[config.mk]
export PLATFORM = ihp-sg13g2
export DESIGN_NAME = alu_serial_seq
export DESIGN_NICKNAME = d
export VERILOG_FILES = /design/src/rtl/alu_serial_pkg.sv /design/src/rtl/alu_serial_seq.sv
export SDC_FILE = /design/constraint.sdc
export NUM_CORES = 1
export LEC_CHECK = 0
export ABC_AREA = 1
export BUFFER_PORTS_ARGS = -buffer_cell sg13g2_buf_4
export CORE_MARGIN = 20
export CORE_UTILIZATION = 30
export CTS_CLUSTER_DIAMETER = 30
export DETAILED_ROUTE_END_ITERATION = 8
export SLEW_MARGIN = 20
export SYNTH_ARGS = -nofsm -noshare
export SYNTH_HDL_FRONTEND = slang
export SYNTH_SLANG_ARGS = --single-unit
[constraint.sdc]
create_clock -name clk -period 1.2 [get_ports clk]
set_input_delay 0.24 -clock clk [delete_from_list [all_inputs] [get_ports clk]]
set_output_delay 0.24 -clock clk [all_outputs]
set_load 0.02 [all_outputs]
[src/rtl/alu_serial_pkg.sv]
// Shared opcodes, FSM state type and carry-seed helpers for the bit-serial ALU sequencer.
package alu_serial_pkg;

  localparam int unsigned OP_W = 3;

  localparam logic [OP_W-1:0] OP_AND   = 3'b000;
  localparam logic [OP_W-1:0] OP_OR    = 3'b001;
  localparam logic [OP_W-1:0] OP_XOR   = 3'b010;
  localparam logic [OP_W-1:0] OP_XNOR  = 3'b011;
  localparam logic [OP_W-1:0] OP_INC   = 3'b100;
  localparam logic [OP_W-1:0] OP_ADD   = 3'b101;
  localparam logic [OP_W-1:0] OP_SUB   = 3'b110;
  localparam logic [OP_W-1:0] OP_BSUBA = 3'b111;

  typedef enum logic [1:0] {
    IDLE = 2'd0,
    RUN  = 2'd1,
    DONE = 2'd2
  } state_t;

  // Carry-in for bit 0: increment and two's-complement subtracts start with 1.
  function automatic logic carry_seed(input logic [OP_W-1:0] op);
    logic seed;
    seed = 1'b0;
    case (op)
      OP_INC, OP_SUB, OP_BSUBA:         seed = 1'b1;
      OP_AND, OP_OR, OP_XOR, OP_XNOR,
      OP_ADD:                           seed = 1'b0;
      default:                          seed = 1'b0;
    endcase
    return seed;
  endfunction

  // Signed overflow is only meaningful for the two-operand add/subtract ops.
  function automatic logic ovf_en(input logic [OP_W-1:0] op);
    return (op == OP_ADD) || (op == OP_SUB) || (op == OP_BSUBA);
  endfunction

endpackage

[src/rtl/alu_serial_seq.sv]
// Bit-serial sequencer driving an external combinational 1-bit ALU slice, LSB first.
// Optional z/c/v flag outputs are built when ALU_SERIAL_FLAGS_EN is defined.
module alu_serial_seq
  import alu_serial_pkg::*;
#(
  parameter int unsigned WIDTH = 32
) (
  input  logic              clk,
  input  logic              rst,
  input  logic              start_i,
  input  logic [OP_W-1:0]   op_i,
  input  logic [WIDTH-1:0]  a_i,
  input  logic [WIDTH-1:0]  b_i,
  output logic              ready_o,
  output logic              valid_o,
  input  logic              ack_i,
  output logic [WIDTH-1:0]  result_o,
`ifdef ALU_SERIAL_FLAGS_EN
  output logic              z_o,
  output logic              c_o,
  output logic              v_o,
`endif
  output logic              m_o,
  output logic              s1_o,
  output logic              s0_o,
  output logic              ai_o,
  output logic              bi_o,
  output logic              ci_o,
  input  logic              fi_i,
  input  logic              co_i
);

  localparam int unsigned CNT_W = (WIDTH > 1) ? $clog2(WIDTH) : 1;

  state_t             state_q, state_d;
  logic [CNT_W-1:0]   count_q;
  logic [WIDTH-1:0]   a_q, b_q, result_q;
  logic [OP_W-1:0]    op_q;
  logic               carry_q;
  logic               ready_q, valid_q;
  logic               accept_c, last_c;

  // Next-state decode; accept and last-bit strobes steer the datapath.
  always_comb begin
    state_d  = state_q;
    accept_c = 1'b0;
    last_c   = 1'b0;
    case (state_q)
      IDLE: begin
        if (start_i) begin
          accept_c = 1'b1;
          state_d  = RUN;
        end
      end
      RUN: begin
        if (count_q == CNT_W'(WIDTH - 1)) begin
          last_c  = 1'b1;
          state_d = DONE;
        end
      end
      DONE: begin
        if (ack_i) state_d = IDLE;
      end
      default: state_d = IDLE;
    endcase
  end

  always_ff @(posedge clk) begin
    if (rst) state_q <= IDLE;
    else     state_q <= state_d;
  end

  // Operand/op/carry registers are cleared on the last bit so slice drives read 0 outside RUN.
  always_ff @(posedge clk) begin
    if (rst) begin
      ready_q  <= 1'b1;
      valid_q  <= 1'b0;
      count_q  <= '0;
      a_q      <= '0;
      b_q      <= '0;
      op_q     <= '0;
      carry_q  <= 1'b0;
      result_q <= '0;
    end else begin
      ready_q <= (state_d == IDLE);
      valid_q <= (state_d == DONE);
      if (accept_c) begin
        op_q    <= op_i;
        a_q     <= a_i;
        b_q     <= b_i;
        carry_q <= carry_seed(op_i);
        count_q <= '0;
      end else if (state_q == RUN) begin
        result_q <= {fi_i, result_q[WIDTH-1:1]};
        a_q      <= a_q >> 1;
        b_q      <= b_q >> 1;
        if (last_c) begin
          count_q <= '0;
          carry_q <= 1'b0;
          op_q    <= '0;
        end else begin
          count_q <= count_q + CNT_W'(1);
          carry_q <= co_i;
        end
      end
    end
  end

`ifdef ALU_SERIAL_FLAGS_EN
  logic z_q, c_q, v_q;

  // Flags are captured from the slice on the final bit, alongside the last result shift.
  always_ff @(posedge clk) begin
    if (rst) begin
      z_q <= 1'b0;
      c_q <= 1'b0;
      v_q <= 1'b0;
    end else if (last_c) begin
      z_q <= ({fi_i, result_q[WIDTH-1:1]} == '0);
      c_q <= co_i;
      v_q <= ovf_en(op_q) & (carry_q ^ co_i);
    end
  end

  assign z_o = z_q;
  assign c_o = c_q;
  assign v_o = v_q;
`endif

  assign ready_o  = ready_q;
  assign valid_o  = valid_q;
  assign result_o = result_q;
  assign m_o      = op_q[2];
  assign s1_o     = op_q[1];
  assign s0_o     = op_q[0];
  assign ai_o     = a_q[0];
  assign bi_o     = b_q[0];
  assign ci_o     = carry_q;

endmodule

======== Word level (Yosys, flattened, before mapping) ========
Memory sizes are Yosys's and may differ from the RTL's.
Cells that the tools add are included.
word-level totals
  bits in registers ....................... 109
  bits in read-only memories .............. 8
  input port bits ......................... 73
  output and inout port bits .............. 40
  word-level logic and storage cells ...... 42
  memories ................................ 1
memories
  memory            words  bits a word  rd ports  clocked after memory_dff  wr ports  line                  RTL
  (name not given)  8      1            1         0                         0         alu_serial_pkg.sv:25  case (op)
operators by class
  add/subtract/negate cells ............... 1
  equality and inequality tests ........... 4
  muxes and demuxes ....................... 19
  bitwise gates (word level) .............. 1
  reduce and logical (&&, ||, !) cells .... 7
operator list
  operator               number
  $mux W32               4
  $mux W3                3
  $mux W1                7
  $mux W2                3
  $pmux W2 S3            1
  $add A5 B1 Y5 const B  1
  $eq A5 B5 Y1 const B   1
  $mux W5                1
  $eq A2 B2 Y1 const B   2
  $logic_not A2 Y1       2
  $reduce_and A2 Y1      2
  $reduce_bool A2 Y1     2
  $eq A2 B1 Y1 const B   1
  $reduce_or A2 Y1       1
  $not A1 Y1             1

======== Logic depth before layout (Yosys ltp) ========
Gate-level depths: netlist of the first run.
  word-level depth ........................ 6
  mapped depth ............................ 9
  mapped depth without buffers ............ 6

======== Worst setup path before layout of the first run ========
No wires, ideal clock.
  path type ............................... reg2reg
  start ................................... register, netlist name valid_o
  end ..................................... register a_q[10]
  library setup time ...................... 0.123 ns
  arrival ................................. 0.802 ns
  required time ........................... 1.077 ns
  setup slack ............................. 0.275 ns
  cell stages (with the launch flop) ...... 9
  path buffers ............................ 3
  period minus slack after synthesis ...... 0.925 ns
  cells stage by stage .................... dfrbpq_1 -> nor2_2 -> nor2_1 -> buf_4 -> nor2_2 -> buf_8 -> buf_8 -> o21ai_1 -> o21ai_1
RTL lines
  item                  line                  RTL
  end signal, assigned  alu_serial_seq.sv:89  a_q <= a_i;
  end signal, assigned  alu_serial_seq.sv:95  a_q <= a_q >> 1;
  end, declared         alu_serial_seq.sv:37  logic [WIDTH-1:0] a_q, b_q, result_q;

==> results.json, run 1 <==
{
  "synth_cell_type_count": 23,
  "grt_overflow_total": 0,
  "drv_slew": 0,
  "drv_fanout": 1,
  "area_delta_synth_final_pct": 39.4,
  "ant_nets": 0,
  "cp_slowest_cell": "dfrbpq_1",
  "routed_wirelength_um": 18500,
  "yosysWarnings": 1,
  "drt-initial-drc-count": 136,
  "cts_setup_buffers": 0,
  "via_per_inst": 5.19,
  "required_ps": 1360,
  "clk_pin_slew_ps": 30,
  "ys_seq_elements": 108,
  "place_area_um2": 11900,
  "max_freq_mhz": 904,
  "path_class": "register to register",
  "hold_ws_ps": 96.7,
  "gp_congestion": 0.512,
  "setup_viol": 0,
  "powerDensity_nw_per_um2": 723,
  "multi_input_area_um2": 3140,
  "fin_nets": 902,
  "ys.flop_type": "dfrbpq_1",
  "grt_pass1_wl_um": 28600,
  "numCtsBuffers": 17,
  "p_leak_nw": 1130,
  "dpl.cell_count": 810,
  "ir_worst_vdd_uv": 5730,
  "syn_avg_cell_area_um2": 16.6,
  "final-hold-violation-count": 0,
  "cts_root_buffer": "buf_8",
  "violations": "max-fanout violations",
  "diodes": 0,
  "fin_crit_sh": 0.922,
  "fin_ws_ps": 93.2,
  "rsz0062_at_grt": "no",
  "grt_max_degree": 17,
  "start_util": 0.309,
  "finalCriticalPeriod_ps": 1110,
  "fin_cells": 831,
  "cts.htree.levels": 4,
  "drive_gt1_frac": 0.208,
  "num_tap_cells": 0,
  "io_pins": 113,
  "dieArea_um2": 46000,
  "arrival_ps": 1260,
  "cts_tree": "done",
  "tightest_slew_ps": 176,
  "dp_slack_ps": -61.2,
  "crit_fanout": 8,
  "maxSlewHeadroom": 0.930,
  "drc": 0,
  "cap_violations": 0,
  "grt_pass1_vias": 4541,
  "antenna_found_initial": 0,
  "dpl.hpwl_um": 15000,
  "cp_num_buf_inv": 2,
  "cts_buffer_depth": 2,
  "dieWidth_um": 214,
  "clock_sinks": 108,
  "cp-start-kind": "register",
  "track_usage": 0.0551,
  "fin_area_um2": 12700,
  "syn_inst": 548,
  "cpPeakStageDelay_ps": 210,
  "cp_top_family": "simple AND/OR/NAND/NOR gates",
  "die_h_um": 214,
  "firstDrtPassIters": 5,
  "io_buffer_count": 112,
  "ys_seq_area_frac": 0.580,
  "row_count": 45,
  "path_cells": "nor2_1 -> nor2_1 -> nor2_2 -> buf_4 -> buf_8 -> o21ai_1 -> o21ai_1",
  "post_drt_wl_per_cell_um": 22.3,
  "fin_worst_skew_ps": 12.1,
  "clk_latency_ps": 310,
  "setup-tns-final_ps": 0,
  "status": "finished, violations left",
  "syn_area_um2": 9120,
  "vias": 4309,
  "n_fill_cell": 1826,
  "regArea_um2": 5290,
  "hp-class": "input port to register",
  "coreArea_um2": 29600,
  "endpoint_kind": "register"
}
-- where the power goes --
| part | internal (W) | switching, W |
|---|---|---|
| clock | 0.00201 | 0.00102 |
| sequential | 0.00519 | 0.0000927 |
| combinational | 0.000419 | 0.000469 |
-- cells by family after synthesis --
logic type,Yosys count,share of synthesized area
AND/OR/NAND/NOR,165,0.148
AO/OA/AOI/OAI,194,0.194
other,1,0.000796
buffers and inverters,79,0.0756
flip-flops,108,0.580
XOR/XNOR,1,0.00159
-- cell usage in the layout, fill, tap and decap left out --
cell type	instances
and2_1	1
o21ai_1	154
inv_1	35
nor2_1	71
a21oi_2	1
nor2b_1	1
buf_2	18
dfrbpq_1	108
nor3_1	5
nor2_2	2
buf_16	16
inv_2	2
xnor2_1	1
nand2b_1	4
nand2_1	14
nand3b_1	1
nor3_2	1
buf_8	12
inv_4	1
nand3_1	65
a21oi_1	37
a22oi_1	2
tiehi	108
buf_4	120
buf_1	51
-- cell usage after synthesis (4+ instances only) --
cell / count / area [um2]
inv_1: 31 / 169
buf_8: 8 / 189
nor2_1: 71 / 515
nand3_1: 65 / 590
o21ai_1: 154 / 1400
buf_2: 13 / 118
nand2b_1: 4 / 36.3
nor3_1: 6 / 54.4
buf_1: 22 / 160
dfrbpq_1: 108 / 5290
nand2_1: 14 / 102
a21oi_1: 37 / 336
-- sequential cells by signal (all words and copies together) (netlist names) --
signal    cells
ci_o          1
a_q          32
state_q       1
op_q          3
ready_o       1
b_q          32
result_o     32
count_q       5
valid_o       1
-- routing by layer --
layer	GRT usage	up-vias	wire length [um]
Metal1	-	2410	-
Metal2	0.141	1842	10400
Metal3	0.0860	53	7810
Metal4	0	4	352
Metal5	0	-	6
-- path summary, 6_finish.rpt --
kind	start	end	cells after the start	slack [ps]
setup reg to reg	valid_o	b_q[23]	7	90
hold / removal	rst	a_q[31]	2	100
setup / recovery	valid_o	b_q[23]	7	90
hold reg to reg	b_q[30]	b_q[30]	2	290
-- layout make-up --
class,count,share of cell area
Multi-Input combinational cell,360,0.247
Sequential cell,108,0.416
Clock inverter,4,0.00171
Tie cell,108,0.0616
Clock buffer,17,0.0589
Inverter,34,0.0153
Timing Repair Buffer,200,0.199
-- per-stage QoR --
| stage | util | power (W) |
|---|---|---|
| finish | 0.430 | 0.00920 |
| global route | 0.430 | 0.00953 |
| CTS | 0.430 | 0.00927 |
| detailed placement | 0.404 | 0.00622 |
| global placement | 0.404 | 0.00621 |
| floorplan | - | 0.00577 |
-- what timing repair did --
item,CTS,global route
hold buffers,0,0
resized for setup,0,1
setup endpoints to repair,0,3
Power figures use the tool's default switching activity.
==> inputs of run 2 (changes only) <==
SETUP_SLACK_MARGIN = 0.5   (was default)
==> run 2 against run 1 <==
  * The run still ends with max-fanout violations unresolved
  * Register-to-register slack improved by 90 ps
  * Non-clock buffer count up 50
  * Count of clock-buffer cells in the layout grew 11
  * Utilization increased by 7.1 points
  * Total power rose by 6.8%
  * Worst hold slack better by 6.9 ps
  * Via count rose by 8.6%
  * Sequential power up 0.8%
  * First-iteration DRC count grew 110%
  * Critical path type unchanged
  * Largest cell class unchanged
  * Highest routed layer is now Metal4
==> results.json, run 2 (synthesized netlist as in run 1, its figures left out) <==
{
  "pwr-share-clk": 0.323,
  "power_w": 0.00982,
  "start_util": 0.309,
  "cts_buffer_depth": 2,
  "whs_path_depth": 3,
  "via_per_inst": 5.25,
  "reg2reg_depth": 9,
  "powerDensity_nw_per_um2": 662,
  "drv_slew": 0,
  "reg2reg_setup_slack_ps": 180,
  "cpPeakStageDelay_ps": 210,
  "tightest_slew_ps": 174,
  "postCtsHoldBufs": 0,
  "setup-tns-final_ps": 0,
  "area_delta_synth_final_pct": 62.5,
  "clock_sinks": 108,
  "fin_worst_skew_ps": 3.04,
  "power.switching_w": 0.00172,
  "cts.htree.levels": 4,
  "cp-start-kind": "register",
  "multi_input_area_um2": 3220,
  "mostFrequentLayoutCell": "o21ai_1",
  "crit_fanout": 7,
  "rsz0062_at_grt": "yes",
  "drc": 0,
  "metal4RoutedLength_um": 329,
  "coreArea_um2": 29600,
  "arrival_ps": 1180,
  "post_drt_wl_per_cell_um": 23.8,
  "dpl.hpwl_um": 15300,
  "grt_pass1_wl_um": 31000,
  "drv_fanout": 1,
  "cts_tree": "done",
  "fin_util": 0.502,
  "rr_endpoint": "result_o[29]",
  "io_buffer_count": 112,
  "worstSetupEndpoint": "result_o[29]",
  "setup_viol": 0,
  "maxSlewHeadroom": 0.930,
  "use_metal2": 0.160,
  "path_class": "register to register",
  "r2r-start": "state_q[0]",
  "io_pins": 113,
  "place_area_um2": 11900,
  "drive_gt1_frac": 0.305,
  "firstDrtPassIters": 4,
  "row_count": 45,
  "critical_path.startpoint": "state_q[0]",
  "clk_pin_slew_ps": 30,
  "endpoint_kind": "register",
  "fin_area_um2": 14800,
  "grt_pass1_vias": 4838,
  "routed_wirelength_um": 21200,
  "grtUsagemetal3": 0.0870,
  "final-hold-violation-count": 0,
  "fin_nets": 952,
  "dieWidth_um": 214,
  "track_usage": 0.0597,
  "layout_common_cells": "o21ai_1, tiehi, buf_4, buf_8, buf_1",
  "antenna_found_initial": 0,
  "comb_power_share": 0.135,
  "numCtsBuffers": 17,
  "grt_busiest_layer": "Metal2",
  "cts_root_buffer": "buf_8",
  "diodes": 0,
  "clk_latency_ps": 300,
  "cp_slowest_cell": "dfrbpq_2",
  "p_leak_nw": 1070,
  "fin_crit_sh": 0.846,
  "netSwitchingFraction": 0.176,
  "die_h_um": 214,
  "num_tap_cells": 0,
  "metal3WireLength_um": 8240,
  "hp-class": "input port to register",
  "n_fill_cell": 1663,
  "p_seq_frac": 0.542,
  "dieArea_um2": 46000,
  "cp_common_cell": "buf_16",
  "hold_ws_ps": 104,
  "regArea_um2": 5360,
  "gp_congestion": 0.496,
  "finalCriticalPeriod_ps": 1020,
  "ant_nets": 0,
  "p_int_w": 0.00809,
  "cap_violations": 0,
  "max_freq_mhz": 985,
  "path_cells": "inv_2 -> nor2_2 -> buf_2 -> buf_8 -> buf_16 -> buf_16 -> buf_16 -> o21ai_1 -> a21oi_1",
  "wl_metal2_um": 12600,
  "vias": 4680,
  "grt_max_degree": 17,
  "violations": "max-fanout violations",
  "grt_overflow_total": 0,
  "required_ps": 1360,
  "drt-initial-drc-count": 281,
  "ir_worst_vdd_uv": 9150,
  "status": "finished, violations left",
  "grt_use_metal4": 0
}
run 2: changes by cell type in the layout (fill, tap and decap cells not counted), sizes merged:
cell | previous run | this run
buf | 217 | 278
run 2: worst min path at each step:
stage | startpoint | endpoint
after global routing | fi_i | result_o[31]
after global placement | a_q[28] | a_q[28]
after detailed placement | a_q[15] | a_q[15]
after CTS | fi_i | result_o[31]
final | fi_i | result_o[31]
after floorplan | a_q[7] | a_q[7]
run 2: stage by stage:
step                setup slack, ps  std cells
finish                          185        892
global route                    128        892
CTS                             219        869
detailed placement             22.1        803
global placement               17.2        803
floorplan                       300        655
run 2: metal layers:
metal | up-vias | share of wire
Metal2 | 2086 | 0.60
Metal4 | 0 | 0.016
Metal3 | 61 | 0.39
Metal5 | - | 0
Metal1 | 2533 | -
run 2: what timing repair did:
action,CTS,global route
resized for setup,127,79
endpoints found under the setup margin,148,148
setup buffers,34,23
pin swaps,13,21
run 2: power groups by stage:
stage / clock network [W] / registers [W] / logic (W)
after CTS: 0.00324 / 0.00531 / 0.00110
after global routing: 0.00337 / 0.00534 / 0.00143
after global placement: 0 / 0.00532 / 0.000895
after floorplan: 0 / 0.00534 / 0.000447
after detailed placement: 0 / 0.00533 / 0.000899
final: 0.00317 / 0.00532 / 0.00133
run 2: worst max-delay path: cells and delay by family (launching register included):
kind	cells	cell delay [ps]
buf+inv	6	430
flops	1	210
simple gates	1	60
compound gates	2	180
run 2: final cells by class:
type	count	share of cell area
inverter	34	0.0154
sequential	108	0.362
timing repair buffer	250	0.295
multi-input combinational	360	0.217
tie	108	0.0529
clock inverter	4	0.00147
clock buffer	28	0.0559
==> inputs of run 3 (changes only) <==
clock period = 0.95 ns   (was 1.2 ns; I/O delays follow)
==> run 3 against run 2 <==
  * The run ends with max-fanout violations, negative setup slack unresolved
  * Count of clock-buffer cells in the layout unchanged
  * Final cell count increased by 0.78%
  * Die area unchanged
  * Total power increased by 27%
  * Via count decreased by 1.2%
  * Clock power increased by 27%
  * Critical endpoint is now b_q[8]
  * Largest power group unchanged
==> results.json, run 3 (synthesized netlist as in run 1, its figures left out) <==
{
  "dp_slack_ps": -190,
  "hold_ws_ps": 52.7,
  "drive_gt1_frac": 0.309,
  "violations": "max-fanout violations, negative setup slack",
  "grt_overflow_total": 0,
  "cp_common_cell": "nor2_2",
  "cp-start-kind": "register",
  "grt_max_degree": 17,
  "grt_pass1_wl_um": 32300,
  "gp_congestion": 0.515,
  "fin_ws_ps": -28.7,
  "firstDrtPassIters": 4,
  "clock_sinks": 108,
  "grt_pass1_vias": 4801,
  "io_buffer_count": 112,
  "drv_slew": 0,
  "io_pins": 113,
  "setup_viol": 2,
  "p_leak_nw": 1060,
  "final-hold-violation-count": 0,
  "postCtsHoldBufs": 0,
  "maxSlewHeadroom": 0.931,
  "mostFrequentLayoutCell": "o21ai_1",
  "diodes": 0,
  "dpl.hpwl_um": 15700,
  "reg2reg_setup_slack_ps": -30,
  "crit_fanout": 8,
  "cts.htree.levels": 4,
  "fin_util": 0.509,
  "num_tap_cells": 0,
  "drv_fanout": 1,
  "die_h_um": 214,
  "dpl.cell_count": 815,
  "cap_violations": 0,
  "antenna_found_initial": 0,
  "endpoint_kind": "register",
  "wl_metal2_um": 12400,
  "status": "finished, violations left",
  "hp-class": "input port to register",
  "max_freq_mhz": 1020,
  "path_cells": "inv_2 -> nor2_2 -> nor2_2 -> nor2_2 -> buf_8 -> buf_16 -> buf_16 -> o21ai_1 -> o21ai_1",
  "metal3WireLength_um": 8510,
  "post_drt_wl_per_cell_um": 23.8,
  "via_per_inst": 5.14,
  "clk_latency_ps": 300,
  "fin_worst_skew_ps": 3.57,
  "routed_wirelength_um": 21400,
  "drt-initial-drc-count": 240,
  "drc": 0,
  "track_usage": 0.0626,
  "cpPeakStageDelay_ps": 200,
  "clk_pin_slew_ps": 30,
  "cts_tree": "done",
  "ant_nets": 0,
  "metal4RoutedLength_um": 456,
  "dieWidth_um": 214,
  "area_delta_synth_final_pct": 65.0,
  "cts_root_buffer": "buf_8",
  "dieArea_um2": 46000,
  "cts_buffer_depth": 2,
  "vias": 4623,
  "finalCriticalPeriod_ps": 979,
  "rsz0062_at_grt": "yes",
  "required_ps": 1110,
  "fin_nets": 959,
  "path_class": "register to register",
  "row_count": 45,
  "tightest_slew_ps": 174,
  "powerDensity_nw_per_um2": 828,
  "fin_crit_sh": 1.03,
  "arrival_ps": 1140,
  "layout_common_cells": "o21ai_1, tiehi, buf_4, buf_1, buf_8",
  "fin_cells": 899,
  "start_util": 0.309,
  "n_fill_cell": 1647,
  "coreArea_um2": 29600,
  "numCtsBuffers": 17,
  "cp_slowest_cell": "dfrbpq_2",
  "ir_worst_vdd_uv": 7730
}
run 3: cell count changes in the layout (fill, tap and decap cells not counted), sizes merged:
cell  delta
buf      +7
run 3: repair_timing:
item,in CTS,in global routing
cloned,0,0
pin swaps,24,26
setup endpoints to repair,148,148
setup buffers,34,18
gates resized for setup,160,19
run 3: area by class of cell:
cell class | count | area [um2] | share of cell area
Clock inverter | 4 | 21.8 | 0.00145
Inverter | 34 | 236 | 0.0157
Clock buffer | 28 | 829 | 0.0551
Tie cell | 108 | 784 | 0.0521
Sequential cell | 108 | 5370 | 0.357
Multi-Input combinational cell | 360 | 3230 | 0.214
Timing Repair Buffer | 257 | 4580 | 0.305
run 3: report_power, final:
group / total (W) / internal, W / switching (W)
Combinational: 0.00172 / 0.00100 / 0.000714
Sequential: 0.00672 / 0.00659 / 0.000134
Clock: 0.00402 / 0.00266 / 0.00136
Total: 0.0125 / 0.0103 / 0.00221
run 3: worst max-delay path, delay by kind of cell (launching register included):
kind	cells	cell delay, ps
compound gates	2	170
simple gates	3	170
flops	1	200
buf+inv	4	300
run 3: worst paths after layout:
path,startpoint,endpoint,cells after the start
setup / recovery,state_q[0],b_q[8],9
hold / removal,fi_i,result_o[31],3
setup reg to reg,state_q[0],b_q[8],9
hold reg to reg,b_q[30],b_q[30],2
run 3: routing by layer:
metal,vias up,GRT usage,part of all wire
Metal2,2020,0.162,0.58
Metal4,0,0.00175,0.021
Metal3,57,0.0941,0.40
Metal1,2546,-,-
Metal5,-,0,0
run 3: through the flow:
stage | cell area (um2) | TNS (ps) | total power [W]
2_1_floorplan | 9980 | 0 | 0.00731
3_3_place_gp | 12400 | -6710 | 0.00795
3_5_place_dp | 12400 | -7650 | 0.00797
4_1_cts | 14800 | -55.3 | 0.0125
5_1_grt | 15000 | -2170 | 0.0129
6_report | 15000 | -36.0 | 0.0125
